<file path="src/rtl/concat_if_pkg.sv">
// concat_if_pkg
// Shared types for the concat/if-else byte serializer.
//   state_t      : serializer FSM states
//   result_t     : one buffered upstream result (16-bit concat word + selected byte)
//   WORD_BYTES   : bytes emitted per result
//   result_byte(): byte of a result by index, most significant concat byte first
package concat_if_pkg;

  typedef enum logic [1:0] {
    IDLE = 2'd0,
    B0   = 2'd1,
    B1   = 2'd2,
    B2   = 2'd3
  } state_t;

  typedef struct packed {
    logic [15:0] concat;
    logic [7:0]  if_else;
  } result_t;

  localparam int WORD_BYTES = 3;

  function automatic logic [7:0] result_byte(input result_t r, input logic [1:0] idx);
    case (idx)
      2'd0:    return r.concat[15:8];
      2'd1:    return r.concat[7:0];
      default: return r.if_else;
    endcase
  endfunction

endpackage

</file>
<file path="src/rtl/concat_if_fifo.sv">
// concat_if_fifo
// Synchronous FIFO of result_t entries.
//   clk, rst       : clock, asynchronous active-high reset
//   i_push, i_data : write request and data (ignored when full)
//   i_pop          : read request (ignored when empty)
//   o_head         : entry at the head, valid when !o_empty
//   o_level        : occupancy 0..DEPTH
//   o_full, o_empty: occupancy flags
module concat_if_fifo
  import concat_if_pkg::*;
#(
  parameter int DEPTH = 2
) (
  input  logic                     clk,
  input  logic                     rst,
  input  logic                     i_push,
  input  result_t                  i_data,
  input  logic                     i_pop,
  output result_t                  o_head,
  output logic [$clog2(DEPTH):0]   o_level,
  output logic                     o_full,
  output logic                     o_empty
);

  localparam int AW = $clog2(DEPTH);

  result_t          r_mem [DEPTH];
  logic [AW-1:0]    r_wr_ptr;
  logic [AW-1:0]    r_rd_ptr;
  logic [AW:0]      r_level;
  logic             w_push;
  logic             w_pop;

  assign o_full  = (r_level == (AW+1)'(DEPTH));
  assign o_empty = (r_level == '0);
  assign o_level = r_level;
  assign o_head  = r_mem[r_rd_ptr];

  assign w_push = i_push && !o_full;
  assign w_pop  = i_pop && !o_empty;

  // Storage needs no reset: entries are only read after being written.
  always_ff @(posedge clk) begin
    if (w_push) r_mem[r_wr_ptr] <= i_data;
  end

  // DEPTH is a power of two, so the pointers wrap on their own.
  always_ff @(posedge clk or posedge rst) begin
    if (rst) begin
      r_wr_ptr <= '0;
      r_rd_ptr <= '0;
      r_level  <= '0;
    end else begin
      if (w_push) r_wr_ptr <= r_wr_ptr + 1'b1;
      if (w_pop)  r_rd_ptr <= r_rd_ptr + 1'b1;
      case ({w_push, w_pop})
        2'b10:   r_level <= r_level + 1'b1;
        2'b01:   r_level <= r_level - 1'b1;
        default: r_level <= r_level;
      endcase
    end
  end

endmodule

</file>
<file path="src/rtl/concat_if_byte_serializer.sv">
// concat_if_byte_serializer
// Buffers 24-bit results in a FIFO and streams each as three bytes
// (concat[15:8], concat[7:0], if_else) with a last-byte marker.
//   clk, rst                     : clock, asynchronous active-high reset
//   in_valid/in_ready            : upstream handshake; in_ready = FIFO not full
//   in_concat, in_if_else        : result fields
//   out_valid/out_ready          : downstream byte handshake
//   out_byte, out_last           : serialized byte, high on third byte
//   out_level                    : FIFO occupancy
//   out_sent                     : wrapping count of fully delivered results
//
// state | meaning
// IDLE  | nothing on the output; pop head when FIFO non-empty
// B0    | presenting concat[15:8]
// B1    | presenting concat[7:0]
// B2    | presenting if_else with out_last; on accept, chain next result or go idle
module concat_if_byte_serializer
  import concat_if_pkg::*;
#(
  parameter int DEPTH = 2,
  parameter int CNT_W = 16
) (
  input  logic                     clk,
  input  logic                     rst,
  input  logic                     in_valid,
  output logic                     in_ready,
  input  logic [15:0]              in_concat,
  input  logic [7:0]               in_if_else,
  output logic                     out_valid,
  input  logic                     out_ready,
  output logic [7:0]               out_byte,
  output logic                     out_last,
  output logic [$clog2(DEPTH):0]   out_level,
  output logic [CNT_W-1:0]         out_sent
);

  localparam logic [1:0] LAST_IDX = 2'(WORD_BYTES - 1);

  state_t             r_state;
  result_t            r_hold;
  logic               r_out_valid;
  logic               r_out_last;
  logic [7:0]         r_out_byte;
  logic [CNT_W-1:0]   r_sent;

  result_t            w_head;
  result_t            w_in_data;
  logic               w_full;
  logic               w_empty;
  logic               w_push;
  logic               w_pop;
  logic               w_hs;

  assign w_in_data = '{concat: in_concat, if_else: in_if_else};
  assign in_ready  = !w_full;
  assign w_push    = in_valid && in_ready;
  assign w_hs      = r_out_valid && out_ready;

  // Pop either from idle or at the end of a result, so results chain without a bubble.
  assign w_pop = !w_empty && ((r_state == IDLE) || ((r_state == B2) && w_hs));

  concat_if_fifo #(.DEPTH(DEPTH)) u_fifo (
    .clk     (clk),
    .rst     (rst),
    .i_push  (w_push),
    .i_data  (w_in_data),
    .i_pop   (w_pop),
    .o_head  (w_head),
    .o_level (out_level),
    .o_full  (w_full),
    .o_empty (w_empty)
  );

  always_ff @(posedge clk or posedge rst) begin
    if (rst) begin
      r_state     <= IDLE;
      r_hold      <= '0;
      r_out_valid <= 1'b0;
      r_out_last  <= 1'b0;
      r_out_byte  <= 8'h00;
      r_sent      <= '0;
    end else begin
      case (r_state)
        IDLE: begin
          if (w_pop) begin
            r_hold      <= w_head;
            r_state     <= B0;
            r_out_valid <= 1'b1;
            r_out_last  <= 1'b0;
            r_out_byte  <= result_byte(w_head, 2'd0);
          end
        end
        B0: begin
          if (w_hs) begin
            r_state    <= B1;
            r_out_byte <= result_byte(r_hold, 2'd1);
          end
        end
        B1: begin
          if (w_hs) begin
            r_state    <= B2;
            r_out_byte <= result_byte(r_hold, LAST_IDX);
            r_out_last <= 1'b1;
          end
        end
        B2: begin
          if (w_hs) begin
            r_sent <= r_sent + 1'b1;
            if (w_pop) begin
              r_hold      <= w_head;
              r_state     <= B0;
              r_out_last  <= 1'b0;
              r_out_byte  <= result_byte(w_head, 2'd0);
            end else begin
              r_state     <= IDLE;
              r_out_valid <= 1'b0;
              r_out_last  <= 1'b0;
              r_out_byte  <= 8'h00;
            end
          end
        end
        default: r_state <= IDLE;
      endcase
    end
  end

  assign out_valid = r_out_valid;
  assign out_last  = r_out_last;
  assign out_byte  = r_out_byte;
  assign out_sent  = r_sent;

endmodule

</file>
<file path="config.mk">
export PLATFORM = ihp-sg13g2
export DESIGN_NAME = concat_if_byte_serializer
export DESIGN_NICKNAME = d
export VERILOG_FILES = /design/src/rtl/concat_if_pkg.sv /design/src/rtl/concat_if_fifo.sv /design/src/rtl/concat_if_byte_serializer.sv
export SDC_FILE = /design/constraint.sdc
export NUM_CORES = 1
export LEC_CHECK = 0
export BUFFER_PORTS_ARGS = -buffer_cell sg13g2_buf_2
export CAP_MARGIN = 20
export CORE_MARGIN = 24
export CORE_UTILIZATION = 57
export DETAILED_ROUTE_END_ITERATION = 10
export PLACE_DENSITY_LB_ADDON = 0.25
export SETUP_SLACK_MARGIN = 0.05
export SLEW_MARGIN = 5
export SYNTH_ARGS = -nofsm -noshare
export SYNTH_HDL_FRONTEND = slang
export SYNTH_HIERARCHICAL = 1
export SYNTH_SLANG_ARGS = --single-unit
</file>
<file path="constraint.sdc">
create_clock -name clk -period 1.85 [get_ports clk]
set_input_delay 0.185 -clock clk [delete_from_list [all_inputs] [get_ports clk]]
set_output_delay 0.185 -clock clk [all_outputs]
set_load 0.02 [all_outputs]
</file>
---- Yosys cells after proc, flatten, opt, wreduce, memory -nomap -nowiden ----
Memories as Yosys holds them, arrays and structs flattened.
Index checks and enable logic that the tools add are counted.
Widths: inputs -> output; s select.
storage, ports and cells
  register bits ........................... 56
  RAM bits ................................ 48
  input bits .............................. 28
  output and inout bits ................... 29
  word-level logic and storage cells ...... 72
  memories kept ........................... 1
cells by class
  add/sub/neg operators ................... 5
  equality and inequality tests ........... 11
  muxes and demuxes ....................... 26
  reductions and logical operators ........ 19
memories
  memory        words  width  read ports  clocked after Yosys merged registers in  write ports  RTL line              RTL
  u_fifo.r_mem  2      24     1           0                                        1            concat_if_fifo.sv:27  result_t r_mem [DEPTH];
operator list
  operator               number
  $mux 24                2
  $pmux 24 s2            1
  $mux 8                 5
  $pmux 8 s4             1
  $add 16x1->16 const B  1
  $reduce_and 4->1       3
  $mux 1                 9
  $eq 2x2->1 const B     4
  $mux 2                 4
  $ne 2x2->1 const B     4
  $pmux 2 s4             1
  $logic_and 1x1->1      6
  $eq 2x1->1 const B     2
  $logic_not 2->1        2
  $pmux 2 s2             1
  $reduce_and 2->1       2
  $reduce_bool 2->1      2
  $pmux 1 s3             1
  $reduce_bool 3->1      1
  $add 1x1->1 const B    2
  $add 2x1->2 const B    1
  $logic_not 1->1        2
  $ne 2x1->1 const B     1
  $pmux 1 s2             1
  other kinds (2)        2

---- Depth between registers and ports, before layout ----
Gate-level depths: netlist (run 1).
  depth in word-level cells ............... 7
  mapped depth ............................ 7
  depth with buffers taken out ............ 6

---- By module ----
The synthesis (run 1) kept the hierarchy.
by module, submodules not included
  module                     times used  cells each  area an instance (µm²)  sequential area each (µm²)
  concat_if_fifo             1           155         4,194.9                 2,547.4
  concat_if_byte_serializer  1           166         3,568.9                 2,155.5

---- Worst setup path before layout (run 1) ----
Ideal clock, no wire load.
  kind .................................... reg-to-reg
  start ................................... register u_fifo.r_level[0], in the netlist u_fifo/o_level[0]
  end ..................................... memory u_fifo/r_mem[0][0] (netlist name)
  library setup time ...................... 122 ps
  arrival ................................. 1,257 ps
  data required time ...................... 1,728 ps
  slack ................................... 471 ps
  stages on the path, launching flop included .. 8
  buffers on the path ..................... 1
  clock period less this slack ............ 1,379 ps
  path through ............................ dfrbpq_1 > nand2b_2 > inv_4 > nor2b_1 > inv_1 > nor3_2 > buf_8 > mux2_1
on the way
  cells in the longest elaborated chain, start to end .. 6
ends and longest elaborated chain
  element                       RTL line                         RTL
  start: declaration            concat_if_fifo.sv:30             logic [AW:0] r_level;
  start signal: assignment      concat_if_fifo.sv:57             2'b10: r_level <= r_level + 1'b1;
  start signal: assignment      concat_if_fifo.sv:58             2'b01: r_level <= r_level - 1'b1;
  start signal: assignment      concat_if_fifo.sv:59             default: r_level <= r_level;
  $eq 2x2->1                    concat_if_fifo.sv:34             assign o_full = (r_level == (AW+1)'(DEPTH));
  net w_full                    concat_if_byte_serializer.sv:48  logic w_full;
  $logic_not 1->1               concat_if_byte_serializer.sv:55  assign in_ready = !w_full;
  $logic_and 1x1->1             concat_if_byte_serializer.sv:56  assign w_push = in_valid && in_ready;
  net w_push                    concat_if_byte_serializer.sv:50  logic w_push;
  $logic_and 1x1->1             concat_if_fifo.sv:39             assign w_push = i_push && !o_full;
  $mux 1                        concat_if_fifo.sv:44             if (w_push) r_mem[r_wr_ptr] <= i_data;
  $mux 1 (implied by the code)  concat_if_fifo.sv:44
  end: declaration              concat_if_fifo.sv:27
The timed path passes the listed nets, and every way through them passes these cells.

---- Worst setup path after layout (run 1) ----
  start ................................... register u_fifo.r_level[0], in the netlist u_fifo/o_level[0]
  end ..................................... memory u_fifo/r_mem[0][11] (netlist name)
Same word-level chain as after synthesis.

==> run_results.csv, run 1 <==
group,metric,value,unit
sta,clock.fmax,610.5,MHz
sta,finalWorstSetupSlack,212.1,ps
floorplan,rows,30,
placement,placed_cell_area,8604,µm²
clocking,clock_sinks,96,
detailed_routing,routed_wl,11.81,mm
cells_and_area,area_growth_syn_to_layout,15.87,%
sta,whs,47.00,ps
synthesis,netlist_area,7764,µm²
floorplan,die-width,164.7,µm
sta,rsz0062_at_grt,"false",
cells_and_area,nets,479,
clocking,cts_setup_buffers,0,
floorplan,ios,57,
clocking,htreeDepth,4,
run_status,failed_checks,"fanout limit",
setup_path,setup.worst_path.start,"u_fifo/o_level[0]",
placement,dp_cells,432,
power_and_ir_drop,p_int,0.005914,W
cells_and_area,n_antenna_cell,0,
clocking,hold_buffers,0,
cells_and_area,stdcell_count,449,
power_and_ir_drop,vdd_drop_max,0.007400,V
cells_and_area,drive_above_1_share,18.71,%
global_route,grt_max_degree,17,
cells_and_area,fin_area,8996,µm²
sta,fin_tns_setup,0,ps
floorplan,start_util,58.70,%
setup_path,cpMaxStageDelayCell,"nor3_2",
synthesis,ys_top_cells_by_count,"96 x dfrbpq_1, 84 x mux2_1, 17 x xnor2_1",
setup_path,reg2reg_depth,7,
setup_path,worstPathMaxFanout,8,
clocking,clk_latency,340,ps
synthesis,synth_largest_area_cell,"dfrbpq_1",
floorplan,die_height,164.7,µm
sta,fin_crit_sh,88.54,%
clocking,cts-root-buf,"buf_4",
synthesis,yosysMostFrequentCell,"dfrbpq_1",
detailed_routing,dr_total_vias,2613,
power_and_ir_drop,power.density,844.3,nW/µm²
global_route,grt.overflow.total,0,
detailed_routing,first_pass_iters,4,
detailed_routing,wl_per_cell,26.31,µm
global_route,antenna_found_initial,0,
sta,final-max-slew-violation-count,0,
synthesis,postSynthAreaPerCell,24.19,µm²
clocking,cts-buffers-inserted,17,
detailed_routing,ant_nets,0,
power_and_ir_drop,switching_share,22.13,%
setup_path,cpPeakStageDelay,340,ps
hold_path,hp-class,"primary input to register",
setup_path,path_cells,"nand2b_2 > inv_4 > nor2b_1 > inv_1 > nor3_2 > buf_1 > mux2_1",
setup_path,regToRegStartpoint,"u_fifo/o_level[0]",
global_route,grt_pass1_wl,18.73,mm
clocking,clkTransAtPathRegs,30,ps
placement,numPortBuffers,56,
floorplan,die_area,27130,µm²
synthesis,synthFlopType,"dfrbpq_1",
sta,final.min_clock_period,1638,ps
synthesis,ys_types,31,
detailed_routing,drc,0,
sta,skew,7.536,ps
sta,tightest_slew,396.2,ps
clocking,post_cts_resized,0,
setup_path,worst_setup_path_start_kind,"register",
global_route,grt_pass1_vias,2861,
placement,gp_congestion,0.5012,
placement,place_ws,222.2,ps
sta,slew_headroom,84.20,%
setup_path,cp-end-kind,"register",
synthesis,synth_seq_cells,96,
setup_path,crit_buf_inv,3,
clocking,cts_buffer_depth,2,
power_and_ir_drop,leakagePower,328.5,nW
setup_path,path_depth,7,
hold_path,hold_depth,2,
setup_path,cp.arrival,1850,ps
cells_and_area,nFillCells,588,
global_route,grt.total_usage,6.252,%
detailed_routing,dr.first_iter.drc_count,152,
hold_path,min_from,"in_concat[6]",
power_and_ir_drop,power_frac_comb,26.4,%
synthesis,synth-seq-area-share,60.57,%
synthesis,netlist_instances,321,
floorplan,fp.coreArea,13230,µm²
run_status,status,"finished with violations",
power_and_ir_drop,pwr-share-clk,14.8,%
setup_path,critPathKind,"register to register",
clocking,cts_tree,"done",
sta,drv_fanout,1,
setup_path,crit_required,2060,ps
placement,dp_hpwl,9.304,mm
detailed_routing,avgViaCountPerCell,5.820,
power_and_ir_drop,pwr-share-seq,58.8,%
synthesis,synth_top_area_share,60.57,%
floorplan,tap_cells,0,
sta,finalHoldViolCount,0,
job,cap_violations,0,
sta,setup_viol_count_final,0,
synthesis,ys.warnings.count,4,
synthesis,ys_top_cells_by_area,"dfrbpq_1 61%, mux2_1 20%, xnor2_1 3.2%",
power_and_ir_drop,switchingPower,0.001681,W
setup_path,crit_family,"simple AND/OR/NAND/NOR gates",
==> area by class of cell <==
type | count | area, µm² | share of cell area [%]
clock buffer | 17 | 391.9 | 4.357
tie | 48 | 348.4 | 3.873
sequential | 96 | 4703 | 52.28
inverter | 7 | 43.55 | 0.4841
timing repair buffer | 79 | 709.4 | 7.886
multi-input combinational | 202 | 2800 | 31.12
==> cell families (layout without fill, tap and decap cells) <==
| group | count (synthesis) | count (layout) | synth area share [%] |
|---|---|---|---|
| compound gates | 31 | 31 | 4.300 |
| xor+xnor | 19 | 19 | 3.552 |
| buf+inv | 22 | 103 | 3.272 |
| flops | 96 | 96 | 60.57 |
| mux | 88 | 88 | 20.66 |
| other cells | 1 | 48 | 0.09348 |
| simple gates | 64 | 64 | 7.548 |
==> flip-flops by register name, summed over array words and instances, names as in the netlist <==
name and cells:
out_valid 1, u_fifo/r_mem 48, out_byte 8, u_fifo/r_wr_ptr 1, r_state 2, r_hold 16, u_fifo/o_level 2, u_fifo/r_rd_ptr 1
out_last 1, out_sent 16
==> placed cells by master (no fill, tap or decap) <==
| master | netlist | routed |
|---|---|---|
| xnor2_1 | 17 | 17 |
| mux2_2 | 4 | 4 |
| or2_1 | 1 | 1 |
| nand2_1 | 10 | 10 |
| tiehi | 1 | 48 |
| nor2_1 | 14 | 14 |
| o21ai_1 | 7 | 7 |
| nand3b_1 | 1 | 1 |
| nor2b_1 | 3 | 3 |
| a21oi_1 | 14 | 14 |
| nand4_1 | 5 | 5 |
| and2_1 | 13 | 13 |
| nand2b_2 | 1 | 1 |
| buf_4 | 2 | 1 |
| nand3_1 | 7 | 7 |
| nor3_2 | 1 | 1 |
| buf_1 | 5 | 20 |
| dfrbpq_1 | 96 | 96 |
| a221oi_1 | 8 | 8 |
| nor3_1 | 1 | 1 |
| mux2_1 | 84 | 84 |
| and4_1 | 3 | 3 |
| nand2b_1 | 2 | 2 |
| a21oi_2 | 1 | 1 |
| and3_1 | 2 | 2 |
| inv_4 | 1 | 1 |
| buf_2 | 3 | 57 |
| inv_1 | 6 | 6 |
| a21o_1 | 1 | 1 |
| xor2_1 | 2 | 2 |
| buf_8 | 5 | 18 |
==> stage by stage <==
| stage | power (W) | util [%] |
|---|---|---|
| 2_1_floorplan | 0.006029 | - |
| 3_3_place_gp | 0.006452 | 65.05 |
| 3_5_place_dp | 0.006530 | 65.05 |
| 4_1_cts | 0.007671 | 68.01 |
| 5_1_grt | 0.007998 | 68.01 |
| 6_report | 0.007595 | 68.01 |
==> final timing paths <==
path,to,slack (ps)
max,u_fifo/r_mem[0][11],210
min,u_fifo/r_mem[0][14],50
max reg2reg,u_fifo/r_mem[0][11],210
min reg2reg,out_sent[15],280
max in group asynchronous,out_sent[14],1170
min in group asynchronous,r_hold[1],140
==> power by group through the flow <==
stage	Combinational, W	Clock [W]	Sequential (W)
detailed placement	0.00202	0	0.00451
global placement	0.00198	0	0.00448
CTS	0.00203	0.00116	0.00449
finish	0.00200	0.00112	0.00447
global route	0.00220	0.00123	0.00456
floorplan	0.00159	0	0.00444
==> per-layer routing <==
| layer | share of wire (%) | track usage, % | vias up | routed length, µm |
|---|---|---|---|---|
| Metal5 | 0 | 0 | - | 0 |
| Metal2 | 51 | 15.26 | 1150 | 6073 |
| Metal4 | 2.1 | 0 | 0 | 245 |
| Metal1 | - | - | 1421 | - |
| Metal3 | 47 | 10.30 | 42 | 5494 |
Power figures use the tool's default switching activity.
==> run 2, diff against run 1 <==
--- a/config.mk
+++ b/config.mk
@@ -11,6 +11,7 @@
 export CORE_UTILIZATION = 57
 export DETAILED_ROUTE_END_ITERATION = 10
 export PLACE_DENSITY_LB_ADDON = 0.25
+export RECOVER_POWER = 50
 export SETUP_SLACK_MARGIN = 0.05
 export SLEW_MARGIN = 5
 export SYNTH_ARGS = -nofsm -noshare
==> run 2 against run 1 <==
The run still ends with fanout limit unresolved; first-iteration DRC count rose by 4.6%; non-clock buffer count did not move; design area fell by 0.58%; sequential share of layout area rose by 0.31 points; via count barely moved; clock skew barely moved; core utilization fell by 0.40 points; die area did not move; register-to-register slack barely moved; global-route usage did not move; sequential power barely moved; cell count did not move; critical path type unchanged.
==> run_results.csv, run 2 (synthesis results as in run 1) <==
group,metric,value,unit
detailed_routing,wl_metal3,5.485,mm
sta,final.min_clock_period,1638,ps
cells_and_area,finish.utilization,67.61,%
clocking,clock_sinks,96,
sta,slew_headroom,84.25,%
clocking,cts-root-buf,"buf_4",
sta,fin_tns_setup,0,ps
cells_and_area,layout_common_cells,"96 x dfrbpq_1, 84 x mux2_1, 49 x buf_1, 48 x tiehi, 28 x buf_2",
setup_path,cp.arrival,1850,ps
sta,fin_crit_sh,88.55,%
sta,whs,46.52,ps
global_route,grt_pass1_vias,2861,
run_status,failed_checks,"fanout limit",
floorplan,die-width,164.7,µm
hold_path,min_from,"in_concat[6]",
cells_and_area,largest_reg_flops,48,
global_route,grt_max_degree,17,
detailed_routing,drt-metal2-wl,6.120,mm
floorplan,ios,57,
power_and_ir_drop,power_frac_comb,26.1,%
cells_and_area,area_growth_syn_to_layout,15.19,%
sta,skew,7.337,ps
hold_path,min_to,"u_fifo/r_mem[0][14]",
clocking,cts_tree,"done",
power_and_ir_drop,pwr-share-seq,59.1,%
cells_and_area,final_common_cell,"dfrbpq_1",
global_route,grt-busiest-layer,"Metal2",
setup_path,reg2reg_to,"u_fifo/r_mem[0][11]",
setup_path,cpMaxStageDelayCell,"nor3_2",
global_route,grt_pass1_wl,18.73,mm
setup_path,crit_required,2060,ps
power_and_ir_drop,p_int,0.005882,W
setup_path,cp-end-kind,"register",
clocking,hold_buffers,0,
detailed_routing,wl_metal4,209,µm
sta,finalHoldViolCount,0,
global_route,metal2_usage,15.26,%
global_route,grt.overflow.total,0,
detailed_routing,drc,0,
setup_path,path_cells,"nand2b_2 > inv_4 > nor2b_1 > inv_1 > nor3_2 > buf_1 > mux2_1",
cells_and_area,top_register,"u_fifo/r_mem",
sta,final-max-slew-violation-count,0,
clocking,cts_buffer_depth,2,
floorplan,die_height,164.7,µm
power_and_ir_drop,leakagePower,328.2,nW
detailed_routing,ant_nets,0,
sta,drv_fanout,1,
placement,gp_congestion,0.5012,
clocking,post_cts_resized,0,
power_and_ir_drop,pwr-share-clk,14.9,%
setup_path,worst_setup_path_start_kind,"register",
global_route,grt_util_metal3,10.30,%
sta,setup_viol_count_final,0,
setup_path,worstPathMaxFanout,8,
setup_path,cpPeakStageDelay,340,ps
detailed_routing,dr_total_vias,2615,
placement,numPortBuffers,56,
job,cap_violations,0,
setup_path,reg2reg_depth,7,
hold_path,hp-class,"primary input to register",
clocking,cts-buffers-inserted,17,
clocking,clkTransAtPathRegs,30,ps
cells_and_area,nets,479,
clocking,cts_setup_buffers,0,
global_route,gr-usage-metal4,0,%
floorplan,tap_cells,0,
power_and_ir_drop,switchingPower,0.001679,W
sta,tightest_slew,394.8,ps
cells_and_area,nFillCells,603,
run_status,status,"finished with violations",
floorplan,die_area,27130,µm²
hold_path,hold_depth,2,
floorplan,start_util,58.70,%
setup_path,critPathKind,"register to register",
cells_and_area,n_antenna_cell,0,
floorplan,rows,30,
sta,rsz0062_at_grt,"false",
cells_and_area,drive_above_1_share,12.25,%
floorplan,fp.coreArea,13230,µm²
global_route,grt.total_usage,6.252,%
placement,dp_hpwl,9.304,mm
power_and_ir_drop,switching_share,22.21,%
detailed_routing,wl_per_cell,26.33,µm
detailed_routing,first_pass_iters,4,
detailed_routing,dr.first_iter.drc_count,159,
detailed_routing,avgViaCountPerCell,5.824,
clocking,htreeDepth,4,
global_route,antenna_found_initial,0,
sta,clock.fmax,610.4,MHz
clocking,clk_latency,340,ps
setup_path,r2r_setup_slack,210,ps
detailed_routing,routed_wl,11.82,mm
setup_path,regToRegStartpoint,"u_fifo/o_level[0]",
power_and_ir_drop,power.density,845.5,nW/µm²
power_and_ir_drop,vdd_drop_max,0.008420,V
run 2: cell count changes in the layout (fill, tap and decap cells not counted):
cell   delta
buf_1    +29
buf_2    -29
run 2: final cells by class:
type                            count  area (µm²)  share of cell area [%]
Sequential cell                    96        4703                   52.59
Multi-Input combinational cell    202        2800                   31.30
Timing Repair Buffer               79       656.8                   7.344
Clock buffer                       17       391.9                   4.382
Tie cell                           48       348.4                   3.895
Inverter                            7       43.55                  0.4869
run 2: per-stage QoR:
step,std cells,area [µm²],total power [W],setup WS [ps]
after floorplan,368,8105,0.006029,471.0
after global placement,432,8604,0.006452,369.1
after detailed placement,432,8604,0.006530,222.2
after CTS,449,8996,0.007671,216.9
after global routing,449,8943,0.007963,76.43
final,449,8943,0.007561,211.8
run 2: power by group through the flow:
stage | clock, W | combinational (W) | sequential [W]
final | 0.00112 | 0.00197 | 0.00447
after global routing | 0.00123 | 0.00217 | 0.00456
after CTS | 0.00116 | 0.00203 | 0.00449
after detailed placement | 0 | 0.00202 | 0.00451
after global placement | 0 | 0.00198 | 0.00448
after floorplan | 0 | 0.00159 | 0.00444
run 2: critical path, delay by kind of cell (launching register included):
| kind | cells | cell delay [ps] |
|---|---|---|
| flops | 1 | 270 |
| buf+inv | 3 | 330 |
| mux | 1 | 180 |
| simple gates | 3 | 740 |
run 2: per-layer routing:
metal	vias up	part of all wire, %
Metal1	1418	-
Metal5	-	0.059
Metal2	1152	52
Metal4	2	1.8
Metal3	43	46
run 2: worst max path at each step:
stage / startpoint / to
after CTS: u_fifo/o_level[0] / u_fifo/r_mem[0][11]
final: u_fifo/o_level[0] / u_fifo/r_mem[0][11]
after floorplan: u_fifo/o_level[0] / u_fifo/r_mem[0][0]
after global placement: u_fifo/o_level[0] / u_fifo/r_mem[0][7]
after global routing: u_fifo/o_level[0] / u_fifo/r_mem[0][11]
after detailed placement: u_fifo/o_level[0] / u_fifo/r_mem[0][11]
==> run 3, diff against run 2 <==
--- a/config.mk
+++ b/config.mk
@@ -7,10 +7,12 @@
 export LEC_CHECK = 0
 export BUFFER_PORTS_ARGS = -buffer_cell sg13g2_buf_2
 export CAP_MARGIN = 20
+export CELL_PAD_IN_SITES_DETAIL_PLACEMENT = 1
+export CELL_PAD_IN_SITES_GLOBAL_PLACEMENT = 1
 export CORE_MARGIN = 24
-export CORE_UTILIZATION = 57
+export CORE_UTILIZATION = 48
 export DETAILED_ROUTE_END_ITERATION = 10
-export PLACE_DENSITY_LB_ADDON = 0.25
+export PLACE_DENSITY_LB_ADDON = 0.1
 export RECOVER_POWER = 50
 export SETUP_SLACK_MARGIN = 0.05
 export SLEW_MARGIN = 5
==> run 3 against run 2 <==
The flow still finishes with violations (fanout limit); global-route usage fell by 0.56 points; register-to-register slack barely moved; non-clock buffer count rose by 6; setup slack improved by 13 ps; critical path type unchanged; largest power group unchanged.
==> run_results.csv, run 3 (synthesis results as in run 1) <==
group,metric,value,unit
run_status,status,"finished with violations",
run_status,failed_checks,"fanout limit",
detailed_routing,drc,0,
detailed_routing,first_pass_iters,4,
detailed_routing,routed_wl,12.52,mm
cells_and_area,n_antenna_cell,0,
power_and_ir_drop,power.density,844.0,nW/µm²
floorplan,start_util,50.65,%
detailed_routing,dr_total_vias,2619,
setup_path,crit_family,"simple AND/OR/NAND/NOR gates",
job,cap_violations,0,
placement,numPortBuffers,56,
setup_path,critPathKind,"register to register",
detailed_routing,wl_metal3,5.817,mm
placement,dp_hpwl,9.888,mm
clocking,cts_tree,"done",
cells_and_area,nFillCells,908,
sta,skew,2.655,ps
clocking,cts-root-buf,"buf_4",
global_route,grt_pass1_vias,2972,
sta,fin_crit_sh,87.83,%
global_route,antenna_found_initial,0,
placement,placed_cell_area,8633,µm²
global_route,grt_max_degree,17,
setup_path,cpPeakStageDelay,350,ps
placement,gp_congestion,0.5078,
sta,rsz0062_at_grt,"false",
sta,drv_fanout,1,
clocking,post_cts_resized,0,
cells_and_area,regArea,4703,µm²
sta,finalHoldViolCount,0,
sta,setup_viol_count_final,0,
cells_and_area,nets,485,
sta,clock.fmax,615.5,MHz
global_route,grt.total_usage,5.691,%
setup_path,worst_setup_path_start_kind,"register",
cells_and_area,drive_above_1_share,12.09,%
setup_path,cpMaxStageDelayCell,"and3_1",
floorplan,ios,57,
setup_path,reg2reg_depth,6,
floorplan,die-width,175.2,µm
clocking,clkTransAtPathRegs,40,ps
setup_path,regToRegStartpoint,"u_fifo/o_level[0]",
cells_and_area,top_register,"u_fifo/r_mem",
hold_path,hp-class,"primary input to register",
sta,fin_tns_setup,0,ps
setup_path,reg2reg_to,"u_fifo/r_mem[1][3]",
cells_and_area,largest_reg_flops,48,
floorplan,rows,32,
clocking,clk_latency,330,ps
power_and_ir_drop,vdd_drop_max,0.01185,V
setup_path,path_depth,6,
detailed_routing,ant_nets,0,
detailed_routing,dr.first_iter.drc_count,59,
global_route,grt.overflow.total,0,
setup_path,r2r_setup_slack,230,ps
hold_path,min_from,"in_concat[3]",
clocking,clock_sinks,96,
detailed_routing,routed.top_layer,"Metal4",
cells_and_area,layout_common_cells,"96 x dfrbpq_1, 84 x mux2_1, 55 x buf_1, 48 x tiehi, 29 x buf_2",
power_and_ir_drop,leakagePower,412.9,nW
global_route,grt_pass1_wl,19.70,mm
clocking,cts_setup_buffers,0,
clocking,hold_buffers,0,
hold_path,hold_depth,2,
sta,finalWorstSetupSlack,225.2,ps
hold_path,min_to,"u_fifo/r_mem[0][11]",
placement,place_ws,209.4,ps
setup_path,crit_buf_inv,2,
sta,tightest_slew,317.5,ps
cells_and_area,area_growth_syn_to_layout,15.56,%
setup_path,path_cells,"nand2b_2 > inv_4 > nor2b_1 > and3_1 > buf_1 > mux2_1",
floorplan,fp.coreArea,15330,µm²
detailed_routing,drt-metal2-wl,6.649,mm
detailed_routing,wl_metal4,50,µm
cells_and_area,multiInputGateArea,2800,µm²
setup_path,worstPathMaxFanout,8,
detailed_routing,wl_per_cell,27.51,µm
clocking,htreeDepth,4,
cells_and_area,final_common_cell,"dfrbpq_1",
cells_and_area,fin_area,8972,µm²
floorplan,die_area,30690,µm²
cells_and_area,stdcell_count,455,
floorplan,tap_cells,0,
sta,final.min_clock_period,1625,ps
clocking,cts-buffers-inserted,17,
placement,dp_cells,438,
sta,slew_headroom,87.34,%
setup_path,crit_required,2060,ps
detailed_routing,avgViaCountPerCell,5.756,
floorplan,die_height,175.2,µm
setup_path,cp.arrival,1840,ps
sta,final-max-slew-violation-count,0,
setup_path,cp-end-kind,"register",
clocking,cts_buffer_depth,2,
run 3: changes by cell type in the layout (fill, tap and decap cells not counted), sizes merged:
cell / previous run / this run
buf: 96 / 102
run 3: metal layers:
metal	up-vias	GRT usage [%]
Metal5	-	0
Metal4	0	0
Metal3	8	9.575
Metal2	1182	13.60
Metal1	1429	-
run 3: worst register-to-register path, delay by kind of cell (launching register included):
kind	cells	stage delay (ps)
AND/OR/NAND/NOR	3	730
buffers and inverters	2	310
flip-flops	1	250
multiplexers	1	220
run 3: cell type report:
cell class	count	area share, %
sequential	96	52.42
multi-input combinational	202	31.20
timing repair buffer	85	7.644
clock buffer	17	4.368
tie	48	3.883
inverter	7	0.4853
run 3: metrics by stage:
stage               total power (W)  util, %  hold WS (ps)
floorplan                  0.006029        -         279.8
global placement           0.006488    56.32         273.0
finish                     0.007573    58.53         52.05
global route               0.007997    58.53         22.94
detailed placement         0.006553    56.32         278.5
CTS                        0.007707    58.88         36.68
run 3: how the worst max path moves through the flow:
stage	start	end	slack [ps]
floorplan	u_fifo/o_level[0]	u_fifo/r_mem[0][0]	470
detailed placement	u_fifo/o_level[0]	u_fifo/r_mem[1][3]	210
global route	u_fifo/o_level[0]	u_fifo/r_mem[1][3]	70
global placement	u_fifo/o_level[0]	u_fifo/r_mem[1][11]	310
CTS	u_fifo/o_level[0]	u_fifo/r_mem[1][3]	200
finish	u_fifo/o_level[0]	u_fifo/r_mem[1][3]	230
run 3: report_power, final:
part | switching [W] | total [W] | internal, W
Sequential | 0.000341 | 0.00443 | 0.00409
Combinational | 0.000867 | 0.00201 | 0.00114
Clock | 0.000480 | 0.00113 | 0.000651
Total | 0.00169 | 0.00757 | 0.00588
